==> src/rtl/addr_alu_datapath_pkg.sv <==
// Shared definitions for the address/ALU datapath slice: widths, ALU function
// codes, address-low base/offset selects, address-high base selects, constants.
package addr_alu_datapath_pkg;

  localparam int unsigned DATA_W = 8;
  localparam int unsigned ADDR_W = 16;

  // ALU function codes
  localparam logic [4:0] ALU_PASS_R = 5'h00;
  localparam logic [4:0] ALU_PASS_M = 5'h01;
  localparam logic [4:0] ALU_OR     = 5'h02;
  localparam logic [4:0] ALU_AND    = 5'h03;
  localparam logic [4:0] ALU_XOR    = 5'h04;
  localparam logic [4:0] ALU_ADC    = 5'h05;
  localparam logic [4:0] ALU_SBC    = 5'h06;
  localparam logic [4:0] ALU_ROL_M  = 5'h07;
  localparam logic [4:0] ALU_ROR_M  = 5'h08;
  localparam logic [4:0] ALU_ROL_R  = 5'h09;
  localparam logic [4:0] ALU_ROR_R  = 5'h0A;
  localparam logic [4:0] ALU_BIC    = 5'h0B;

  // Address-low base selects (abl_op[4:2])
  localparam logic [2:0] ABL_B_ABL = 3'd0;
  localparam logic [2:0] ABL_B_PCL = 3'd1;
  localparam logic [2:0] ABL_B_DB  = 3'd2;
  localparam logic [2:0] ABL_B_AHL = 3'd3;
  localparam logic [2:0] ABL_B_REG = 3'd4;

  // Address-low offset selects (abl_op[1:0])
  localparam logic [1:0] ABL_O_ZERO = 2'd0;
  localparam logic [1:0] ABL_O_REG  = 2'd1;
  localparam logic [1:0] ABL_O_DB   = 2'd2;

  // Address-high base selects (abh_op[3:1])
  localparam logic [2:0] ABH_B_ABH  = 3'd0;
  localparam logic [2:0] ABH_B_PCH  = 3'd1;
  localparam logic [2:0] ABH_B_DB   = 3'd2;
  localparam logic [2:0] ABH_B_ZP   = 3'd3;
  localparam logic [2:0] ABH_B_STK  = 3'd4;
  localparam logic [2:0] ABH_B_VEC  = 3'd5;

  localparam logic [7:0] BYTE_00 = 8'h00;
  localparam logic [7:0] BYTE_01 = 8'h01;
  localparam logic [7:0] BYTE_FF = 8'hFF;

endpackage

==> src/rtl/addr_alu_datapath_if.sv <==
// Sequencer <-> datapath bundle: microcode control fields, operand buses and
// the datapath results (address bus, PC, ALU result and flags).
// master: sequencer side; slave: datapath side.
interface addr_alu_datapath_if;
  import addr_alu_datapath_pkg::*;

  logic [4:0]        abl_op;
  logic              abl_ci;
  logic [3:0]        abh_op;
  logic              ld_ahl;
  logic              ld_pc;
  logic              inc_pc;
  logic [DATA_W-1:0] DB;
  logic [DATA_W-1:0] REG;
  logic [DATA_W-1:0] M;
  logic [4:0]        alu_op;
  logic              alu_ci;
  logic              alu_si;
  logic [ADDR_W-1:0] AD;
  logic [ADDR_W-1:0] PC;
  logic [DATA_W-1:0] alu_out;
  logic              alu_co;
  logic              alu_v;
  logic              adjh;
  logic              adjl;

  modport master (
    output abl_op, abl_ci, abh_op, ld_ahl, ld_pc, inc_pc, DB, REG, M,
           alu_op, alu_ci, alu_si,
    input  AD, PC, alu_out, alu_co, alu_v, adjh, adjl
  );

  modport slave (
    input  abl_op, abl_ci, abh_op, ld_ahl, ld_pc, inc_pc, DB, REG, M,
           alu_op, alu_ci, alu_si,
    output AD, PC, alu_out, alu_co, alu_v, adjh, adjl
  );
endinterface

==> src/rtl/addr_alu_datapath_dp_alu.sv <==
// dp_alu: purely combinational 8-bit ALU.
// Ports: op (function code), r/m operands, ci carry in, si shift-in;
//        out_c result, co_c carry, v_c signed overflow, adjh_c/adjl_c BCD adjust.
// Macro ALU_BCD_EN: when defined, adjh_c/adjl_c are generated; otherwise tied 0
// and the half-carry adder is not built.
module dp_alu
  import addr_alu_datapath_pkg::*;
(
  input  logic [4:0]        op,
  input  logic [DATA_W-1:0] r,
  input  logic [DATA_W-1:0] m,
  input  logic              ci,
  input  logic              si,
  output logic [DATA_W-1:0] out_c,
  output logic              co_c,
  output logic              v_c,
  output logic              adjh_c,
  output logic              adjl_c
);

  logic [DATA_W-1:0] b_opnd;
  logic [DATA_W:0]   sum;
`ifdef ALU_BCD_EN
  logic [4:0]        half;
`endif

  always_comb begin
    // Subtract is R + ~M + ci; one adder serves both arithmetic codes
    b_opnd = (op == ALU_SBC) ? ~m : m;
    sum    = {1'b0, r} + {1'b0, b_opnd} + 9'(ci);
    out_c  = r;
    co_c   = 1'b0;
    v_c    = 1'b0;
    adjh_c = 1'b0;
    adjl_c = 1'b0;
    case (op)
      ALU_PASS_R: out_c = r;
      ALU_PASS_M: out_c = m;
      ALU_OR:     out_c = r | m;
      ALU_AND:    out_c = r & m;
      ALU_XOR:    out_c = r ^ m;
      ALU_ADC, ALU_SBC: begin
        out_c = sum[7:0];
        co_c  = sum[8];
        v_c   = (r[7] == b_opnd[7]) && (sum[7] != r[7]);
      end
      ALU_ROL_M: begin out_c = {m[6:0], si}; co_c = m[7]; end
      ALU_ROR_M: begin out_c = {si, m[7:1]}; co_c = m[0]; end
      ALU_ROL_R: begin out_c = {r[6:0], si}; co_c = r[7]; end
      ALU_ROR_R: begin out_c = {si, r[7:1]}; co_c = r[0]; end
      ALU_BIC:    out_c = ~r & m;
      default: ;
    endcase
`ifdef ALU_BCD_EN
    half = {1'b0, r[3:0]} + {1'b0, b_opnd[3:0]} + 5'(ci);
    if (op == ALU_ADC) begin
      adjl_c = half[4] | (sum[3:0] > 4'd9);
      adjh_c = sum[8] | (sum[7:0] > 8'h99);
    end else if (op == ALU_SBC) begin
      adjl_c = ~half[4];
      adjh_c = ~sum[8];
    end
`endif
  end

endmodule

==> src/rtl/addr_alu_datapath.sv <==
// addr_alu_datapath: 65C02-class address generator (ABL/ABH/PC/AHL) plus ALU.
// Ports: clk, RST (synchronous, active-high), bus (slave modport) carrying the
//        microcode controls, DB/REG/M operands, combinational AD and ALU
//        outputs, and the registered PC.
// Macro ALU_BCD_EN: enables the BCD adjust outputs of the ALU.
module addr_alu_datapath
  import addr_alu_datapath_pkg::*;
(
  input  logic                 clk,
  input  logic                 RST,
  addr_alu_datapath_if.slave   bus
);

  logic [DATA_W-1:0] abl, abh, pcl, pch, ahl;
  logic [DATA_W-1:0] adl_base, adl_off, adh_base, adl, adh;
  logic [DATA_W:0]   adl_sum, pcl_sum;
  logic              abl_co;
  logic [DATA_W-1:0] pch_next;
  logic [DATA_W-1:0] alu_out_c;
  logic              alu_co_c, alu_v_c, adjh_c, adjl_c;

  // Address-low/high generation
  always_comb begin
    adl_base = BYTE_00;
    case (bus.abl_op[4:2])
      ABL_B_ABL: adl_base = abl;
      ABL_B_PCL: adl_base = pcl;
      ABL_B_DB:  adl_base = bus.DB;
      ABL_B_AHL: adl_base = ahl;
      ABL_B_REG: adl_base = bus.REG;
      default:   adl_base = BYTE_00;
    endcase
    adl_off = BYTE_00;
    case (bus.abl_op[1:0])
      ABL_O_REG: adl_off = bus.REG;
      ABL_O_DB:  adl_off = bus.DB;
      default:   adl_off = BYTE_00;
    endcase
    adl_sum = {1'b0, adl_base} + {1'b0, adl_off} + 9'(bus.abl_ci);
    adl     = adl_sum[7:0];
    abl_co  = adl_sum[8];
    adh_base = abh;
    case (bus.abh_op[3:1])
      ABH_B_PCH: adh_base = pch;
      ABH_B_DB:  adh_base = bus.DB;
      ABH_B_ZP:  adh_base = BYTE_00;
      ABH_B_STK: adh_base = BYTE_01;
      ABH_B_VEC: adh_base = BYTE_FF;
      default:   adh_base = abh;
    endcase
    // Page carry only propagates when the microcode asks for it
    adh = adh_base + 8'(bus.abh_op[0] & abl_co);
  end

  // PC next value: optional load from AD, then optional 16-bit increment
  always_comb begin
    pcl_sum  = {1'b0, (bus.ld_pc ? adl : pcl)} + 9'(bus.inc_pc);
    pch_next = (bus.ld_pc ? adh : pch) + 8'(pcl_sum[8]);
  end

  // Address, AHL and PC registers
  always_ff @(posedge clk) begin
    if (RST) begin
      abl <= BYTE_00;
      abh <= BYTE_00;
      pcl <= BYTE_00;
      pch <= BYTE_00;
      ahl <= BYTE_00;
    end else begin
      abl <= adl;
      abh <= adh;
      pcl <= pcl_sum[7:0];
      pch <= pch_next;
      if (bus.ld_ahl) ahl <= bus.DB;
    end
  end

  dp_alu u_alu (
    .op     (bus.alu_op),
    .r      (bus.REG),
    .m      (bus.M),
    .ci     (bus.alu_ci),
    .si     (bus.alu_si),
    .out_c  (alu_out_c),
    .co_c   (alu_co_c),
    .v_c    (alu_v_c),
    .adjh_c (adjh_c),
    .adjl_c (adjl_c)
  );

  assign bus.AD      = {adh, adl};
  assign bus.PC      = {pch, pcl};
  assign bus.alu_out = alu_out_c;
  assign bus.alu_co  = alu_co_c;
  assign bus.alu_v   = alu_v_c;
  assign bus.adjh    = adjh_c;
  assign bus.adjl    = adjl_c;

endmodule

==> src/flat_wrapper.sv <==
// flat-port wrapper written by rule: the top's interface ports become plain ports
module addr_alu_datapath_flat import addr_alu_datapath_pkg::*;
  (clk, RST, bus_abl_op, bus_abl_ci, bus_abh_op, bus_ld_ahl, bus_ld_pc, bus_inc_pc, bus_DB, bus_REG, bus_M, bus_alu_op, bus_alu_ci, bus_alu_si, bus_AD, bus_PC, bus_alu_out, bus_alu_co, bus_alu_v, bus_adjh, bus_adjl);
  addr_alu_datapath_if bus_i ();
  input  logic clk;
  input  logic RST;
  input wire logic [$bits(bus_i.abl_op)-1:0] bus_abl_op;
  input wire logic [$bits(bus_i.abl_ci)-1:0] bus_abl_ci;
  input wire logic [$bits(bus_i.abh_op)-1:0] bus_abh_op;
  input wire logic [$bits(bus_i.ld_ahl)-1:0] bus_ld_ahl;
  input wire logic [$bits(bus_i.ld_pc)-1:0] bus_ld_pc;
  input wire logic [$bits(bus_i.inc_pc)-1:0] bus_inc_pc;
  input wire logic [$bits(bus_i.DB)-1:0] bus_DB;
  input wire logic [$bits(bus_i.REG)-1:0] bus_REG;
  input wire logic [$bits(bus_i.M)-1:0] bus_M;
  input wire logic [$bits(bus_i.alu_op)-1:0] bus_alu_op;
  input wire logic [$bits(bus_i.alu_ci)-1:0] bus_alu_ci;
  input wire logic [$bits(bus_i.alu_si)-1:0] bus_alu_si;
  output wire logic [$bits(bus_i.AD)-1:0] bus_AD;
  output wire logic [$bits(bus_i.PC)-1:0] bus_PC;
  output wire logic [$bits(bus_i.alu_out)-1:0] bus_alu_out;
  output wire logic [$bits(bus_i.alu_co)-1:0] bus_alu_co;
  output wire logic [$bits(bus_i.alu_v)-1:0] bus_alu_v;
  output wire logic [$bits(bus_i.adjh)-1:0] bus_adjh;
  output wire logic [$bits(bus_i.adjl)-1:0] bus_adjl;
  assign bus_i.abl_op = bus_abl_op;
  assign bus_i.abl_ci = bus_abl_ci;
  assign bus_i.abh_op = bus_abh_op;
  assign bus_i.ld_ahl = bus_ld_ahl;
  assign bus_i.ld_pc = bus_ld_pc;
  assign bus_i.inc_pc = bus_inc_pc;
  assign bus_i.DB = bus_DB;
  assign bus_i.REG = bus_REG;
  assign bus_i.M = bus_M;
  assign bus_i.alu_op = bus_alu_op;
  assign bus_i.alu_ci = bus_alu_ci;
  assign bus_i.alu_si = bus_alu_si;
  assign bus_AD = bus_i.AD;
  assign bus_PC = bus_i.PC;
  assign bus_alu_out = bus_i.alu_out;
  assign bus_alu_co = bus_i.alu_co;
  assign bus_alu_v = bus_i.alu_v;
  assign bus_adjh = bus_i.adjh;
  assign bus_adjl = bus_i.adjl;
  addr_alu_datapath u_core (.clk(clk), .RST(RST), .bus(bus_i));
endmodule
==> config.mk <==
export PLATFORM = asap7
export DESIGN_NAME = addr_alu_datapath_flat
export DESIGN_NICKNAME = d
export VERILOG_FILES = /design/src/rtl/addr_alu_datapath_pkg.sv /design/src/rtl/addr_alu_datapath_if.sv /design/src/rtl/addr_alu_datapath_dp_alu.sv /design/src/rtl/addr_alu_datapath.sv /design/src/flat_wrapper.sv
export SDC_FILE = /design/constraint.sdc
export NUM_CORES = 1
export LEC_CHECK = 0
export BUFFER_PORTS_ARGS = -buffer_cell BUFx2_ASAP7_75t_R
export CORE_MARGIN = 1
export CORE_UTILIZATION = 60
export CORNER = BC
export DETAILED_ROUTE_END_ITERATION = 12
export PLACE_DENSITY = 0.82
export SLEW_MARGIN = 20
export SYNTH_ARGS = -nofsm -noshare
export SYNTH_HDL_FRONTEND = slang
export SYNTH_HIERARCHICAL = 1
export SYNTH_MINIMUM_KEEP_SIZE = 0
export SYNTH_SLANG_ARGS = --single-unit
==> constraint.sdc <==
# times in ps, capacitances in fF
create_clock -name clk -period 1090 [get_ports clk]
set_input_delay 109 -clock clk [delete_from_list [all_inputs] [get_ports clk]]
set_output_delay 109 -clock clk [all_outputs]
set_load 3 [all_outputs]
Word-level counts from Yosys, hierarchy flattened
Index checks and enable logic that the tools add are counted.
{"block": "totals", "register_bits": 40, "latchBits": 0, "ram_bits": 0, "rom_bits": 0, "input_bits": 46, "out_inout_bits": 44, "word_cells": 55, "mem_count": 0}
{"block": "classes", "addsub": 7, "n_mul": 0, "n_div": 0, "n_lt_le_gt_ge": 0, "eq_ne": 24, "shift": 0, "mux": 9, "bitwise_logic": 7, "reduce_logical": 3}
{"cell": "8-bit case mux with 10 select lines", "n": 1}
{"cell": "8-bit case mux with 5 select lines", "n": 2}
{"cell": "8-bit 2-to-1 mux", "n": 3}
{"cell": "5-bit by 3-bit == test with 1-bit output (second input constant)", "n": 4}
{"cell": "5-bit by 4-bit == test with 1-bit output (second input constant)", "n": 4}
{"cell": "8-bit by 8-bit adder with 9-bit output", "n": 2}
{"cell": "9-bit by 1-bit adder with 9-bit output", "n": 2}
{"cell": "8-bit AND", "n": 2}
{"cell": "8-bit NOT", "n": 2}
{"cell": "8-bit case mux with 2 select lines", "n": 1}
{"cell": "3-bit by 2-bit == test with 1-bit output (second input constant)", "n": 4}
{"cell": "5-bit by 2-bit == test with 1-bit output (second input constant)", "n": 2}
{"cell": "8-bit by 1-bit adder with 9-bit output", "n": 1}
{"cell": "3-bit == test (second input constant)", "n": 3}
{"cell": "8-bit by 1-bit adder with 8-bit output", "n": 1}
{"cell": "8-bit adder", "n": 1}
{"cell": "8-bit bitwise OR", "n": 1}
{"cell": "8-bit XOR", "n": 1}
{"cell": "3-bit by 1-bit == test with 1-bit output (second input constant)", "n": 2}
{"cell": "5-bit by 1-bit == test with 1-bit output (second input constant)", "n": 1}
{"cell": "1-bit case mux with 5 select lines", "n": 1}
{"cell": "3-bit zero test", "n": 1}
{"cell": "2-bit by 1-bit == test with 1-bit output (second input constant)", "n": 1}
{"cell": "2-bit == test (second input constant)", "n": 1}
{"cell": "6 further kinds", "n": 6}

Longest topological paths before layout
Gate-level depths: netlist of run 1.
{"block": "logic_depth", "depth_word": 8, "mapped_depth": 19, "depth_no_buf": 18}

Hierarchy
The synthesis of run 1 kept the hierarchy.
{"mod": "addr_alu_datapath", "n_inst": 1, "cells_per_inst": 428, "area_each_um2": 50.622, "seq_area_each_um2": 11.664}
{"mod": "dp_alu", "n_inst": 1, "cells_per_inst": 240, "area_each_um2": 25.530, "seq_area_each_um2": 0.000}

Worst setup path after synthesis of run 1
No wires, ideal clock.
{"block": "synth_timing", "path_kind": "input to register", "startpoint": "in bus_abl_op[4]", "endpoint": "reg u_core.pch[4]", "setup_time_ps": 15.2, "arrival_time_ps": 503.6, "required_ps": 1074.8, "slack_ps": 571.2, "cell_stages": 19, "path_buffers": 2, "path_cell_list": "BUFx6f > BUFx2 > AND3x1 > OAI21x1 > AND2x2 > FAx1 > FAx1 > INVx1 > FAx1 > AND2x2 > AO21x1 > OR2x2 > OR3x1 > AO21x1 > AO211x2 > NOR3x2 > AND4x2 > OR2x2 > AND3x2"}
{"block": "synth_between", "elab_chain_len": 8, "word_cells_on_any_way": 14, "classes_between": "5 x add/sub; 4 x eq/ne; 3 x mux; 1 x bitwise; 1 x reduce/logical"}
{"item": "start: declaration", "line": "flat_wrapper.sv:7", "rtl": "input wire logic [$bits(bus_i.abl_op)-1:0] bus_abl_op;"}
{"item": "3-bit == test (tied with other cells)", "line": "addr_alu_datapath.sv:25", "rtl": "case (bus.abl_op[4:2])"}
{"item": "8-bit case mux with 5 select lines (*)", "line": "addr_alu_datapath.sv:25"}
{"item": "8-bit by 8-bit adder with 9-bit output (*)", "line": "addr_alu_datapath.sv:39", "rtl": "adl_sum = {1'b0, adl_base} + {1'b0, adl_off} + 9'(bus.abl_ci);"}
{"item": "9-bit by 1-bit adder with 9-bit output (*)", "line": "addr_alu_datapath.sv:39"}
{"item": "1-bit AND", "line": "addr_alu_datapath.sv:52", "rtl": "adh = adh_base + 8'(bus.abh_op[0] & abl_co);"}
{"item": "8-bit adder", "line": "addr_alu_datapath.sv:52"}
{"item": "8-bit 2-to-1 mux", "line": "addr_alu_datapath.sv:58", "rtl": "pch_next = (bus.ld_pc ? adh : pch) + 8'(pcl_sum[8]);"}
{"item": "8-bit by 1-bit adder with 8-bit output (*)", "line": "addr_alu_datapath.sv:58"}
{"item": "end signal: assignment", "line": "addr_alu_datapath.sv:73", "rtl": "pch <= pch_next;"}
{"item": "end: declaration", "line": "addr_alu_datapath.sv:14", "rtl": "logic [DATA_W-1:0] abl, abh, pcl, pch, ahl;"}
Every way passes the cells marked *; elsewhere a longest branch is shown, timed or not.
A chain may end at the register's enable or synchronous reset.

Worst setup path in the final report of run 1
{"block": "layout_timing", "startpoint": "in bus_abl_op[4]", "endpoint": "out bus_AD[7]"}
{"block": "layout_between", "elab_chain_len": 4, "word_cells_on_any_way": 8, "classes_between": "2 x add/sub; 4 x eq/ne; 1 x mux; 1 x reduce/logical"}
{"item": "3-bit == test (tied with other cells)", "line": "addr_alu_datapath.sv:25"}
{"item": "8-bit case mux with 5 select lines (*)", "line": "addr_alu_datapath.sv:25"}
{"item": "8-bit by 8-bit adder with 9-bit output (*)", "line": "addr_alu_datapath.sv:39"}
{"item": "9-bit by 1-bit adder with 9-bit output (*)", "line": "addr_alu_datapath.sv:39"}
{"item": "end: declaration", "line": "flat_wrapper.sv:19", "rtl": "output wire logic [$bits(bus_i.AD)-1:0] bus_AD;"}
Marks and branches as above.

==> results of run 1 <==
==> worst max-delay path, cell delays in order <==
cell and delay, ps:
BUFx2 36, INVx1 31, AND3x1 22, OAI21x1 7, AND2x2 18, FAx1 24, FAx1 22, INVx1 16
FAx1 22, AO33x2 33, OA211x2 32, OR4x1 30, AO21x2 23, NAND2x1 11, BUFx2 18
==> power by group through the flow <==
stage | Combinational [mW] | Sequential [mW] | Clock [mW]
4_1_cts | 0.113 | 0.0654 | 0.0584
3_3_place_gp | 0.111 | 0.0673 | 0
2_1_floorplan | 0.0944 | 0.0666 | 0
5_1_grt | 0.117 | 0.0655 | 0.0597
3_5_place_dp | 0.112 | 0.0674 | 0
6_report | 0.113 | 0.0654 | 0.0586
==> placed cells by master, fill, tap and decap left out, types with 5 or more instances in the layout <==
cell / n
BUFx2: 87
INVx1: 77
AND2x2: 61
NAND2x1: 45
AO21x1: 44
DFFHQNx1: 40
AND3x1: 34
OA21x2: 32
NOR2x1: 31
OA211x2: 24
XNOR2x2: 24
OR3x1: 21
OR2x2: 18
XOR2x2: 17
AO221x1: 16
OR4x1: 15
AND4x1: 10
AO32x1: 10
OAI21x1: 9
AO22x1: 7
MAJx2: 7
NOR3x1: 7
AOI21x1: 7
AO222x2: 6
OA22x2: 6
BUFx4: 5
FAx1: 5
==> through the flow <==
step / hold slack [ps] / area [sq um] / setup WS (ps)
6_report: 58.1 / 82.5 / 519
3_3_place_gp: 55.4 / 81.0 / 521
4_1_cts: 57.0 / 82.5 / 523
5_1_grt: 58.5 / 82.5 / 507
3_5_place_dp: 56.1 / 81.0 / 515
2_1_floorplan: 50.5 / 76.2 / 571
==> state kept, by name (all words and copies together) (netlist names) <==
register	flops
u_core/pcl	8
u_core/ahl	8
u_core/abh	8
u_core/pch	8
u_core/abl	8
==> Yosys cell counts (3+ instances only) <==
library cell  number  share of area [%]
AND4x1            10                1.3
OA222x2            3               0.69
BUFx2             27                2.6
NOR3x1             7                1.5
AO21x1            44                5.1
OR2x2             18                2.1
FAx1               5                1.3
OA211x2           24                3.7
AO32x1            10                1.5
AND3x1            34                3.9
INVx1             77                4.4
AO221x1           16                3.1
BUFx6f             7                1.3
BUFx3              5               0.57
OR4x1             15                2.0
AOI22x1            3               0.57
AO31x2             4                1.2
XNOR2x2           24                5.1
XNOR2x1            4               0.92
AND3x2             3               0.40
OA22x2             6                1.1
INVx2              3               0.23
AO21x2             3               0.40
NAND2x1           45                5.2
OR3x1             21                2.4
AND2x2            61                7.0
AOI21x1            7                1.1
XOR2x2            17                3.6
AO222x2            6                1.4
NAND3x1            3               0.63
OAI21x1            9                1.4
NOR2x1            31                3.6
OAI22x1            3               0.57
OA21x2            32                4.3
AO22x1             7                1.2
MAJx2              7                1.2
DFFHQNx1          40                 15
==> per-layer routing <==
| metal | vias to the layer above | share of wire [%] | GRT usage, % |
|---|---|---|---|
| M1 | 2446 | - | - |
| M2 | 3479 | 35 | 25.3 |
| M3 | 501 | 52 | 26.4 |
| M4 | 76 | 9.0 | 2.41 |
| M5 | 0 | 4.4 | 3.80 |
| M6 | 0 | 0 | 0 |
| M7 | - | 0 | 0 |
==> cell families after synthesis <==
kind of cell             count (synthesis)
flip-flops                              40
AO/OA/AOI/OAI                          188
adder cells (fa/ha/maj)                 12
AND/OR/NAND/NOR                        260
buffers and inverters                  122
other                                    1
XOR/XNOR                                45
==> path summary, 6_finish.rpt <==
path,end,slack [ps]
worst max-delay path,bus_AD[7],519
worst min-delay path,u_core/ahl[1]$_SDFFE_PP0P_,58
worst max register to register,u_core/pch[4]$_SDFF_PP0_,635
worst min register to register,u_core/ahl[1]$_SDFFE_PP0P_,58
==> layout make-up <==
type | count | area share, %
Inverter | 80 | 4.29
Timing Repair Buffer | 87 | 7.69
Clock buffer | 8 | 1.82
Sequential cell | 40 | 14.1
Tap cell | 82 | 2.90
Tie cell | 2 | 0.106
Multi-Input combinational cell | 505 | 69.1
==> flow_metrics.tcl, run 1 <==
set metrics [dict create \
    status "finished clean" \
    hold_path_startpoint "u_core/ahl[1]$_SDFFE_PP0P_" \
    wl_m2_um 620 \
    synth.avg_cell_area_sq_um 0.114 \
    grt_max_degree 34 \
    drt_first_pass_iters 4 \
    synth-simple-area-share_pct 32.7 \
    first_global_vias 5870 \
    antenna_cells 0 \
    fin_nets 772 \
    whs_path_depth 2 \
    synth-main-ff-cell "DFFHQNx1" \
    fmax_ghz 1.75 \
    drive_above_1_share_pct 44.5 \
    required_ps 981 \
    cts_buffer_depth 2 \
    die_w_um 13.3 \
    area_growth_pct 8.35 \
    m3_length_um 924 \
    postRouteAntennaNets 0 \
    drc_errors 0 \
    cts_buffers 5 \
    reg2reg_from "u_core/pcl[0]$_SDFF_PP0_" \
    yosysWarnings 34 \
    powerDensity_mw_per_mm2 2880 \
    finClkSkew_ps 2.46 \
    port_buffers 87 \
    cts_hold_buffers 0 \
    tns_ps 0 \
    drt-total-wl_um 1790 \
    fill_cells 703 \
    period_minus_slack_ps 571 \
    fin_util_pct 66.4 \
    num_io_pins 90 \
    grt_pass1_wl_um 2800 \
    cts.sinks 40 \
    power_frac_comb_pct 47.7 \
    synth-xor-area-share_pct 9.55 \
    swShare_pct 35.5 \
    p_clk_share_pct 24.7 \
    place_congestion 0.621 \
    dp_cells 796 \
    setup_viol 0 \
    startpoint "bus_abl_op[4]" \
    cts_tree "done" \
    end_kind "output pin" \
    hold_violations 0 \
    reg2reg_depth 18 \
    wl_m4_um 161 \
    hold_class "reg -> reg" \
    post-cts-setup-buffer-count 0 \
    initial_core_util_pct 61.2 \
    worstSetupStartpointType "primary input" \
    cts_resized 0 \
    syn_inst 668 \
    row_count 41 \
    grt_util_all_layers_pct 12.0 \
    power.switching_uw 84.3 \
    grt_setup_unrepaired "no" \
    p_seq_share_pct 27.6 \
    maxSlewViolCount 0 \
    arrival_ps 462 \
    synth-seq-cells 40 \
    async_flop_share_pct 0 \
    maxCapViolCount 0 \
    internal_power_uw 153 \
    ys_seq_area_share_pct 15.3 \
    final_cell_count_no_fill 804 \
    vias 6502 \
    synth_cell_types 55 \
    tightest_slew_ps 151 \
    overflow 0 \
    fin_crit_sh_pct 52.4 \
    multiInputGateArea_sq_um 57.0 \
    dr.first_iter.drc_count 184 \
    synthAdderAreaFrac_pct 2.55 \
    drt-wirelength-per-cell_um 2.22 \
    syn_area_sq_um 76.2 \
    max_slew_margin_pct 52.8 \
    p_leak_nw 55.3 \
    hpwlAfterDp_um 1400 \
    path_max_fanout 27 \
    core_area_sq_um 124 \
    htree_levels 2 \
    ff_latch_area_sq_um 11.7 \
    path_class "in -> out" \
    synth_comb_area_leader "simple AND/OR/NAND/NOR gates" \
    vias_per_cell 8.09 \
    dieArea_sq_um 176 \
    die_h_um 13.3 \
    cts-root-buf "BUFx4" \
    clkTransAtPathRegs_ps 20 \
    synth_compound_area_share_pct 30.0 \
    clock_latency_ps 43 \
    ir_worst_vdd_mv 1.13 \
    p_total_uw 237 \
]
No activity file was read; power rests on OpenSTA's default activity.
==> inputs of run 2 (changes only) <==
Settings changed: CORE_UTILIZATION 60 to 53, PLACE_DENSITY 0.82 to 0.76.
Clock period 1090 ps to 485 ps, I/O delays scaled along.
==> run 2 against run 1 <==
Hold slack lost 31 ps. Die area grew 11%. Final area grew 1.2%. First-iteration DRC count shrank 17%. Clock skew grew 0.13 ps. Register-to-register slack lost 590 ps. Clock power grew 93%. Worst setup slack lost 470 ps. Critical endpoint unchanged. Largest cell class unchanged. Largest power group unchanged.
==> flow_metrics.tcl, run 2 (synthesized netlist as in run 1, its figures left out) <==
set metrics [dict create \
    drt-total-wl_um 1820 \
    post-cts-setup-buffer-count 0 \
    reg2reg_depth 18 \
    required_ps 437 \
    drc_errors 0 \
    vias_per_cell 7.93 \
    hpwlAfterDp_um 1440 \
    cts_buffers 5 \
    initial_core_util_pct 53.7 \
    fin_crit_sh_pct 89.6 \
    tightest_slew_ps 147 \
    mostFrequentLayoutCells "BUFx2 (87), INVx1 (77), AND2x2 (61)" \
    hold_class "in -> reg" \
    maxCapViolCount 0 \
    end_kind "output pin" \
    ir_worst_vdd_mv 2.58 \
    maxSlewViolCount 0 \
    drt-wirelength-per-cell_um 2.21 \
    cts-root-buf "BUFx4" \
    antenna_cells 0 \
    dr.first_iter.drc_count 153 \
    die_h_um 14.0 \
    cts_hold_buffers 0 \
    finClkSkew_ps 2.60 \
    arrival_ps 386 \
    min_to "u_core/pcl[0]$_SDFF_PP0_" \
    r2r-end "u_core/pch[4]$_SDFF_PP0_" \
    p_leak_nw 55.8 \
    hold_path_startpoint "bus_inc_pc" \
    grt_util_all_layers_pct 11.1 \
    worstSetupStartpointType "flop" \
    hold_violations 0 \
    period_minus_slack_ps 435 \
    clkTransAtPathRegs_ps 19 \
    die_w_um 14.0 \
    num_io_pins 90 \
    path_class "reg -> out" \
    grt_setup_unrepaired "no" \
    overflow 0 \
    grt_pass1_wl_um 2820 \
    powerDensity_mw_per_mm2 6220 \
    fin_ws_ps 50.3 \
    port_buffers 87 \
    setup_viol 0 \
    grt_max_degree 34 \
    htree_levels 2 \
    reg2reg_from "u_core/pcl[0]$_SDFF_PP0_" \
    final_common_cell "BUFx2" \
    pre_cts_slack_ps 17.7 \
    fill_cells 800 \
    place_congestion 0.614 \
    tns_ps 0 \
    whs_path_depth 3 \
    cts.sinks 40 \
    area_growth_pct 9.63 \
    drive_above_1_share_pct 45.4 \
    drt_first_pass_iters 4 \
    cts_buffer_depth 2 \
    fin_nets 784 \
    status "finished clean" \
    path_max_fanout 3 \
    core_area_sq_um 142 \
    row_count 44 \
    max_slew_margin_pct 54.1 \
    r2r_setup_slack_ps 50 \
    cts_resized 0 \
    first_global_vias 5834 \
    p_total_uw 520 \
    vias 6520 \
    postRouteAntennaNets 0 \
    cts_tree "done" \
    whs_ps 26.8 \
    fmax_ghz 2.30 \
    clock_latency_ps 43 \
    dieArea_sq_um 196 \
]
## run 2: routing by layer
| layer | up-vias | track usage, % | wire length [um] |
|---|---|---|---|
| M6 | 0 | 0 | 4 |
| M2 | 3473 | 26.9 | 687 |
| M7 | - | 0 | 0 |
| M1 | 2468 | - | - |
| M3 | 501 | 21.2 | 842 |
| M5 | 4 | 2.90 | 68 |
| M4 | 74 | 2.66 | 216 |
## run 2: layout make-up
type,count,area (sq um),area share [%]
multi-input cells,505,57.0,68.3
flip-flops and latches,40,11.7,14.0
repair buffers,99,7.39,8.85
inverters,80,3.54,4.24
well taps,88,2.57,3.07
clock buffers,7,1.18,1.41
tie cells,2,0.0875,0.105
clock inverters,1,0.0729,0.0873
## run 2: worst max-delay path, stage by stage, from the launching register on
cell and delay, ps:
DFFHQNx1 45, INVx1 15, AND3x1 22, OAI21x1 8, AND2x2 18, FAx1 24, FAx1 23, INVx1 16
FAx1 22, AO33x2 33, OA211x2 32, OR4x1 30, AO21x2 23, NAND2x1 12, BUFx2 19
## run 2: through the flow
step / utilization [%] / cells / cell area [sq um]
3_5_place_dp: 58.0 / 814 / 82.2
3_3_place_gp: 58.0 / 814 / 82.2
4_1_cts: 58.9 / 822 / 83.5
6_report: 58.9 / 822 / 83.5
5_1_grt: 58.9 / 822 / 83.5
2_1_floorplan: - / 669 / 76.2
## run 2: power breakdown
group	switching, mW	internal (mW)	leakage, nW
clock	0.0462	0.0670	1.11
sequential	0.00741	0.140	6.46
combinational	0.136	0.123	48.3
## run 2: worst max path at each step
stage | to | cells after the start | start | slack, ps
after detailed placement | u_core/pch[6]$_SDFF_PP0_ | 19 | bus_abl_op[2] | 18
after global placement | u_core/pch[4]$_SDFF_PP0_ | 19 | bus_abl_op[2] | 26
after floorplan | u_core/pch[4]$_SDFF_PP0_ | 19 | bus_abl_op[4] | 27
final | bus_AD[7] | 14 | u_core/pcl[0]$_SDFF_PP0_ | 50
after CTS | bus_AD[7] | 14 | u_core/pcl[0]$_SDFF_PP0_ | 51
after global routing | u_core/pch[7]$_SDFF_PP0_ | 18 | u_core/pcl[0]$_SDFF_PP0_ | 35
